<file path="config.mk">
export PLATFORM = ihp-sg13g2
export DESIGN_NAME = cs_out_buf
export DESIGN_NICKNAME = d
export VERILOG_FILES = /design/src/rtl/cs_pkg.sv /design/src/rtl/cs_fifo.sv /design/src/rtl/cs_out_buf.sv
export SDC_FILE = /design/constraint.sdc
export NUM_CORES = 1
export LEC_CHECK = 0
export ABC_AREA = 1
export BUFFER_PORTS_ARGS = -buffer_cell sg13g2_buf_4
export CORE_MARGIN = 20
export CORE_UTILIZATION = 35
export CTS_BUF_LIST = sg13g2_buf_16
export DETAILED_ROUTE_END_ITERATION = 10
export GPL_TIMING_DRIVEN = 0
export PLACE_DENSITY = 0.59
export SLEW_MARGIN = 20
export SYNTH_ARGS = -nofsm -noshare
export SYNTH_HDL_FRONTEND = slang
export SYNTH_SLANG_ARGS = --single-unit
</file>
<file path="constraint.sdc">
create_clock -name clk -period 1.7 [get_ports clk]
set_clock_uncertainty 0.2 [all_clocks]
set_input_delay 0.425 -clock clk [delete_from_list [all_inputs] [get_ports clk]]
set_output_delay 0.425 -clock clk [all_outputs]
set_load 0.02 [all_outputs]
</file>
<file path="src/rtl/cs_pkg.sv">
// Shared widths and FSM state encoding for the CS output buffer.
// Y_W is derived from the CS input width plus two bits of result growth.
package cs_pkg;
  localparam int X_W   = 8;
  localparam int Y_W   = X_W + 2;
  localparam int CNT_W = 16;

  typedef enum logic [1:0] {
    ST_WARMUP = 2'd0,
    ST_STREAM = 2'd1,
    ST_DONE   = 2'd2
  } cs_state_t;
endpackage

</file>
<file path="src/rtl/cs_fifo.sv">
// Synchronous DEPTH x Y_W FIFO. The pointers carry one extra wrap bit so
// that full and empty can be told apart.
module cs_fifo
  import cs_pkg::*;
#(
  parameter int DEPTH = 16,
  localparam int AW = $clog2(DEPTH)
) (
  input  logic           clk,
  input  logic           reset,
  input  logic           push,
  input  logic           pop,
  input  logic [Y_W-1:0] wdata,
  output logic [Y_W-1:0] rdata,
  output logic           full,
  output logic           empty,
  output logic [AW:0]    count
);
  logic [Y_W-1:0] mem [DEPTH];
  logic [AW:0]    wptr;
  logic [AW:0]    rptr;
  logic           do_push;
  logic           do_pop;

  assign empty = (wptr == rptr);
  assign full  = (wptr[AW] != rptr[AW]) && (wptr[AW-1:0] == rptr[AW-1:0]);
  assign count = wptr - rptr;

  // A push into a full FIFO is legal only when the head leaves on the same edge.
  assign do_pop  = pop && !empty;
  assign do_push = push && (!full || do_pop);

  // The head reads as zero while nothing is stored, so reset shows a clean zero.
  assign rdata = empty ? '0 : mem[rptr[AW-1:0]];

  always_ff @(posedge clk or negedge reset) begin
    if (!reset) begin
      wptr <= '0;
      rptr <= '0;
    end else begin
      if (do_push) wptr <= wptr + 1'b1;
      if (do_pop)  rptr <= rptr + 1'b1;
    end
  end

  always_ff @(posedge clk) begin
    if (do_push) mem[wptr[AW-1:0]] <= wdata;
  end
endmodule

</file>
<file path="src/rtl/cs_out_buf.sv">
// Output buffer for CS results: discards the warm-up words, then captures one Y
// per cycle into a FIFO for a valid/ready consumer until N_OUT attempts are made.
module cs_out_buf
  import cs_pkg::*;
#(
  parameter int WARMUP = 9,
  parameter int DEPTH  = 16,
  parameter int N_OUT  = 1992
) (
  input  logic             clk,
  input  logic             reset,
  input  logic [Y_W-1:0]   Y,
  output logic [Y_W-1:0]   out_data,
  output logic             out_valid,
  input  logic             out_ready,
  output logic             overflow,
  output logic [CNT_W-1:0] drop_cnt,
  output logic             done,
  output logic [1:0]       state_dbg
);
  localparam int AW = $clog2(DEPTH);

  // Handshake: a word moves on a rising edge where out_valid and out_ready are
  // both 1; out_data/out_valid hold while stalled and out_ready alone does nothing.
  cs_state_t        state;
  logic [CNT_W-1:0] wu_cnt;
  logic [CNT_W-1:0] att_cnt;
  logic             fifo_full;
  logic             fifo_empty;
  logic [AW:0]      fifo_count;
  logic [AW:0]      count_next;
  logic             attempt;
  logic             pop;
  logic             push;
  logic             drop;
  logic             last_attempt;

  assign attempt      = (state == ST_STREAM);
  assign pop          = out_ready && !fifo_empty;
  assign push         = attempt && (!fifo_full || pop);
  assign drop         = attempt && fifo_full && !pop;
  assign last_attempt = attempt && (att_cnt == CNT_W'(N_OUT - 1));
  assign count_next   = fifo_count + {{AW{1'b0}}, push} - {{AW{1'b0}}, pop};

  assign out_valid = !fifo_empty;
  assign state_dbg = state;

  cs_fifo #(.DEPTH(DEPTH)) u_fifo (
    .clk   (clk),
    .reset (reset),
    .push  (push),
    .pop   (pop),
    .wdata (Y),
    .rdata (out_data),
    .full  (fifo_full),
    .empty (fifo_empty),
    .count (fifo_count)
  );

  always_ff @(posedge clk or negedge reset) begin
    if (!reset) begin
      state    <= ST_WARMUP;
      wu_cnt   <= '0;
      att_cnt  <= '0;
      overflow <= 1'b0;
      drop_cnt <= '0;
      done     <= 1'b0;
    end else begin
      case (state)
        ST_WARMUP: begin
          if (wu_cnt == CNT_W'(WARMUP - 1)) state <= ST_STREAM;
          else                              wu_cnt <= wu_cnt + 1'b1;
        end
        ST_STREAM: begin
          if (last_attempt) state   <= ST_DONE;
          else              att_cnt <= att_cnt + 1'b1;
        end
        ST_DONE: ;
        default: state <= ST_WARMUP;
      endcase

      if (drop) begin
        overflow <= 1'b1;
        if (drop_cnt != {CNT_W{1'b1}}) drop_cnt <= drop_cnt + 1'b1;
      end

      // done looks ahead at this edge's FIFO movement so it rises with the last pop.
      done <= ((state == ST_DONE) || last_attempt) && (count_next == '0);
    end
  end
endmodule

</file>
Yosys cells after proc, flatten, opt, wreduce, memory -nomap -nowiden
Memory sizes are Yosys's and may differ from the RTL's.
Index checks and enable logic that the tools add are counted.
- register bits: 62
- bits in writable memories: 160
- input port bits: 13
- output and inout bits: 31
- memories kept: 1
- add/sub/neg operators: 8
- equality and inequality tests: 10
- multiplexer cells: 6
- bitwise gates (word level): 3
- reduce and logical (&&, ||, !) cells: 21
- memory list (memory ; words ; width ; read ports ; clocked after memory_dff ; wr ports ; line ; text):
    u_fifo.mem ; 16 ; 10 ; 1 ; 0 ; 1 ; cs_fifo.sv:19 ; logic [Y_W-1:0] mem [DEPTH];
- operator list (operator ; count):
    adder 16 x 1 -> 16 bit (second input constant) ; 3
    == test 16 x 11 -> 1 bit (second input constant) ; 1
    == test 16 x 4 -> 1 bit (second input constant) ; 1
    inequality test 16 bit (second input constant) ; 1
    adder 5 x 1 -> 5 bit (second input constant) ; 2
    two-way mux 10 bit ; 1
    logical AND 1 bit ; 9
    one-hot mux 2 bit (3 select lines) ; 1
    AND reduction 2 bit ; 3
    adder 5 x 1 -> 5 bit ; 1
    == test 5 bit ; 1
    logical NOT 5 bit ; 1
    subtractor 5 x 1 -> 5 bit ; 1
    subtractor 5 bit ; 1
    == test 4 bit ; 1
    two-way mux 2 bit ; 2
    logical NOT 1 bit ; 3
    logical OR 1 bit ; 3
    inverter 1 bit ; 3
    AND reduction 3 bit ; 1
    == test 2 x 1 -> 1 bit (second input constant) ; 1
    == test 2 bit (second input constant) ; 1
    logical NOT 2 bit ; 1
    two-way mux 1 bit ; 2
    other kinds (3) ; 3

Longest topological paths before layout
- depth in word-level cells: 9
- depth in mapped cells: 18
- gate-level depth less buffers: 18

Cells and area by module
Synthesis repeated with hierarchy kept, for this count alone.
- cell total of the unflattened synthesis: 1284
- area total of the unflattened synthesis: 20636.2 um^2
- modules (own cells, without submodules) (module ; instances ; cells each ; area an instance (um^2) ; sequential area each (um^2)):
    cs_fifo ; 1 ; 991 ; 15875.2 ; 8328.1
    cs_out_buf ; 1 ; 293 ; 4761.0 ; 2547.4

Worst setup path before layout
Ideal clock, no wire load.
- kind: flip-flop to output port
- from: register u_fifo.rptr[0]
- to: output out_data[6]
- data arrival time: 1.186 ns
- required time: 1.075 ns
- path slack: -0.111 ns
- cell stages (with the launch flop): 10
- path buffers: 3
- path through: dfrbpq_1 buf_1 buf_1 inv_1 buf_1 nand2b_1 nand3_1 nand3_1 o21ai_1 a221oi_1
- longest elaborated chain between the ends: 2
- elaborated cells between the ends (all ways): 3
- those cells by class: eq/ne: 1; mux: 1; memory: 1
- ends and longest elaborated chain (element ; line ; text):
    start, declared ; cs_fifo.sv:21 ; logic [AW:0] rptr;
    start signal, assigned ; cs_fifo.sv:42 ; if (do_pop) rptr <= rptr + 1'b1;
    memory (16 x 10 bit) / == test 5 bit (equally long branches) ; -- ;
    two-way mux 10 bit (*) ; cs_fifo.sv:34 ; assign rdata = empty ? '0 : mem[rptr[AW-1:0]];
    end, declared ; cs_out_buf.sv:13 ; output logic [Y_W-1:0] out_data,
Every way passes the cells marked *; elsewhere a longest branch is shown, timed or not.

Worst setup path after layout
Same ends and word-level chain as after synthesis.

==> results summary <==
The layout has 3127 filler cells. The type of the worst setup path is flip-flop to output pin. Leaving out fill and tap cells, the most frequent cells in the layout are 214 x sg13g2_dfrbpq_1, 206 x sg13g2_nand2_1, 171 x sg13g2_o21ai_1. The startpoint identified for the worst register-to-register timing path is u_fifo.rptr[2]. The startpoint identified for the worst hold timing path is att_cnt[0]. The core outline area came out at 53800 um^2. Global routing used 13.7% of the available Metal3 tracks. Clock latency on the worst-skew pair, taken at its later pin, is around 0.25 ns. The internal power component is 16.4 mW. Using the TritonRoute via totals, the vias-per-cell ratio works out to 5.91.

The final layout contains approximately 1600 nets. Setup repair after global routing could not meet its margin everywhere. Entering global routing, the biggest net connects 9 pins. The floorplan has 61 rows.

The routing usage on Metal2 came out at 19.4%. The worst pin sits at a relative slew slack of between 80% and 90%. After synthesis, the netlist uses 30 different library cells. The I/O pin total came out at between 40 and 50. The count of nets left with antenna violations after detail routing came out at 0. The overall track demand over capacity in global routing came out at 8.21%. The switching power as a share of total power came out at 29.0%.

0 antenna diodes ended up in the layout. The count of H-tree levels built during CTS came out at 2. The path type of the worst min-delay path is flip-flop to flip-flop. The maximum clock frequency came out at 0.448 GHz. The total count of hold-check failures in the final report is 0. The required time of the critical path came out at 1.07 ns. The flow ran to the end, but the final reports show violations. The tree is rooted in a sg13g2_buf_16. The arrival time at the worst endpoint is 1.61 ns. The portion of the post-synthesis area used by sequential elements came out at between 50% and 60%. The largest fanout of any net on the critical path came out at 7. The port buffer count is 43. Tracing the worst setup path back leads to its startpoint at u_fifo.rptr[0]. The final period utilization is 131%. Before antenna repair, the detailed router went through 4 iterations.

The sum of routed wire length over all layers is 48200 um. The total count of max-transition violations in the final report came out at 0. The summed instance area of the synthesized netlist is 19100 um^2. The starting density of the core is 35.5%. After layout, the worst setup slack is -0.531 ns. The clock transition at the register clock pins on the worst setup and hold paths after CTS is 0.02 ns. The checks that failed: setup timing. The part of the total power dissipated in combinational logic came out at 36.4%.

In the synthesized netlist, the number of instances is between 1000 and 1500. The first routing iteration left a little over 500 violations. The net switching power came out at 6.69 mW. The Metal4 layer usage reported by global route came out at less than 1%.

The area added between synthesis and finish is 34.1%. The global placer's final weighted congestion is 0.488. For this run, design rule violations remaining after detail routing come to 0. The number of stages on the worst hold path came out at 1.

The total congestion overflow came out at 0. The floorplan step defined a die boundary enclosing around 75000 um^2. The number of max-fanout violations in the final report was 0. The via count of the first global-routing pass came to 9331. Counting along the longest clock path gives a buffer depth of 3. The sequential cell fraction of total power came out at 44.8%. The clock network power share came out at 18.8%.

The die is 274 um tall. STA classifies the critical path startpoint as a flip-flop. Once detailed placement completed, the half-perimeter wirelength came to 35200 um. Power spread over the standard cell area amounts to 901 nW/um^2. The number of warning messages in the yosys log is 1. The horizontal die dimension came out at approximately 270 um. The worst setup path is captured at an output pin. The share of final-layout standard cells stronger than drive strength 1 is 20.9%.

The post-layout instance area is roughly 26000 um^2. The initial antenna violation count came out at 0. The average footprint of a synthesized cell is 16.3 um^2. The leakage power figure came out at roughly 1900 nW. The setup total negative slack is -11.67 ns.

The most common library cell in the layout ignoring fill and taps is sg13g2_dfrbpq_1. The count of vias placed by the detailed router is 9338. Metal2 is the most crowded layer.

Across the placement rows, the number of tap cells is 0. At the pin with the least slew margin, the transition time is between 0.3 and 0.4 ns. The clock period minus worst slack is 2.23 ns. The total clock buffers created by CTS is 33. The CTS tree is done. The max capacitance violation total came out at 0. In this run the register-to-register setup slack is -0.16 ns. Counting cells, the worst reg-to-reg path comes to 16. The wire length of the first global-routing pass is 70000 um. The final routed wire length divided by cell count came out at 30.5 um. Across the VDD grid, the largest voltage drop is 0.0222 V. The count of endpoints failing setup in the final report came out at 143. After detailed placement, the total cell area comes to 21500 um^2. Synthesis inferred 222 register bits. The clock net sink count is 222.
[kinds of logic after synthesis]
logic type / after synthesis / synth area share, %
and+or+nand+nor: 511 / 22.1
DFF: 222 / 56.9
other: 1 / 0.0380
xor gates and xnor gates: 53 / 4.03
AOI/OAI and AO/OA: 249 / 12.2
buffers and inverters: 135 / 4.73
[sequential cells by signal, indices dropped and copies added (netlist names)]
signal / flops
att_cnt: 16
done: 1
drop_cnt: 16
overflow: 1
state_dbg: 2
u_fifo.mem: 160
u_fifo.rptr: 5
u_fifo.wptr: 5
wu_cnt: 16
[per-layer routing]
| layer | part of all wire (%) | routed length, um |
|---|---|---|
| Metal5 | 0.077 | 37 |
| Metal4 | 4.2 | 2030 |
| Metal3 | 45 | 21900 |
| Metal2 | 50 | 24200 |
[cell type report]
| class | instances | area, um^2 | share of cell area, % |
|---|---|---|---|
| Inverter | 59 | 370 | 1.44 |
| Multi-Input combinational cell | 813 | 7660 | 29.9 |
| Clock inverter | 1 | 7.26 | 0.0283 |
| Clock buffer | 33 | 1500 | 5.84 |
| Sequential cell | 222 | 10900 | 42.5 |
| Timing Repair Buffer | 220 | 3050 | 11.9 |
| Tie cell | 160 | 1160 | 4.53 |
| Buffer | 72 | 985 | 3.85 |
[worst max-delay path, stage by stage, from the launching register on]
cell             delay, ns
sg13g2_dfrbpq_2       0.20
sg13g2_buf_8          0.08
sg13g2_buf_16         0.08
sg13g2_inv_16         0.03
sg13g2_buf_16         0.07
sg13g2_buf_16         0.07
sg13g2_buf_16         0.07
sg13g2_nand2b_1       0.04
sg13g2_nand3_1        0.10
sg13g2_nand3_1        0.10
sg13g2_o21ai_1        0.12
sg13g2_a221oi_1       0.23
sg13g2_buf_4          0.17
[metrics by stage]
| stage | hold WS, ns | cells | setup WS, ns | power, mW | utilization, % |
|---|---|---|---|---|---|
| after CTS | 0.0795 | 1548 | -0.579 | 22.7 | 46.5 |
| after detailed placement | 0.0725 | 1456 | -1.26 | 16.7 | 40.1 |
| after floorplan | 0.0599 | 1330 | -0.0434 | 14.0 | - |
| final | 0.0767 | 1580 | -0.531 | 23.1 | 47.6 |
| after global routing | 0.0910 | 1580 | -0.636 | 24.1 | 47.6 |
| after global placement | 0.0700 | 1373 | -0.861 | 16.3 | 38.9 |
[repair_timing]
| action | in CTS | in global routing |
|---|---|---|
| pin swaps | 37 | 28 |
| gates resized for setup | 289 | 57 |
| setup endpoints to repair | 201 | 204 |
| setup buffers | 62 | 35 |
| hold endpoints to repair | 0 | 0 |
| hold buffers | 0 | 0 |
| cloned | 0 | 0 |
[cells in the mapped netlist]
cell type	number	area (um^2)
sg13g2_nor4_1	4	43.5
sg13g2_xor2_1	13	189
sg13g2_nand4_1	6	65.3
sg13g2_o21ai_1	171	1550
sg13g2_nor3_2	2	32.7
sg13g2_a22oi_1	16	174
sg13g2_nand2_1	238	1730
sg13g2_and3_1	1	12.7
sg13g2_buf_4	1	14.5
sg13g2_nand2b_1	81	735
sg13g2_buf_8	1	23.6
sg13g2_buf_1	71	515
sg13g2_nand2_2	12	131
sg13g2_inv_1	58	316
sg13g2_nor2b_2	3	38.1
sg13g2_a21oi_1	55	499
sg13g2_xnor2_1	40	581
sg13g2_dfrbpq_1	222	10900
sg13g2_and2_1	1	9.07
sg13g2_tiehi	1	7.26
sg13g2_a21o_1	2	25.4
sg13g2_inv_2	1	7.26
sg13g2_buf_2	3	27.2
sg13g2_a21oi_2	4	58.1
sg13g2_a221oi_1	1	14.5
sg13g2_nor2_2	11	120
sg13g2_nor3_1	20	181
sg13g2_nor2_1	36	261
sg13g2_nand3_1	86	780
sg13g2_nor2b_1	10	90.7
[final timing paths]
path                             endpoint
hold reg to reg                att_cnt[0]
setup reg to reg                     done
max in group asynchronous     att_cnt[13]
min in group asynchronous  u_fifo.wptr[1]
setup / recovery              out_data[6]
hold / removal                 att_cnt[0]
[power by group through the flow]
stage,Sequential (mW),Clock [mW],Combinational [mW]
detailed placement,10.3,0,6.35
global route,10.4,4.57,9.07
finish,10.3,4.35,8.40
CTS,10.3,4.38,8.00
global placement,10.3,0,5.96
floorplan,10.2,0,3.86
No activity file was read; power rests on OpenSTA's default activity.
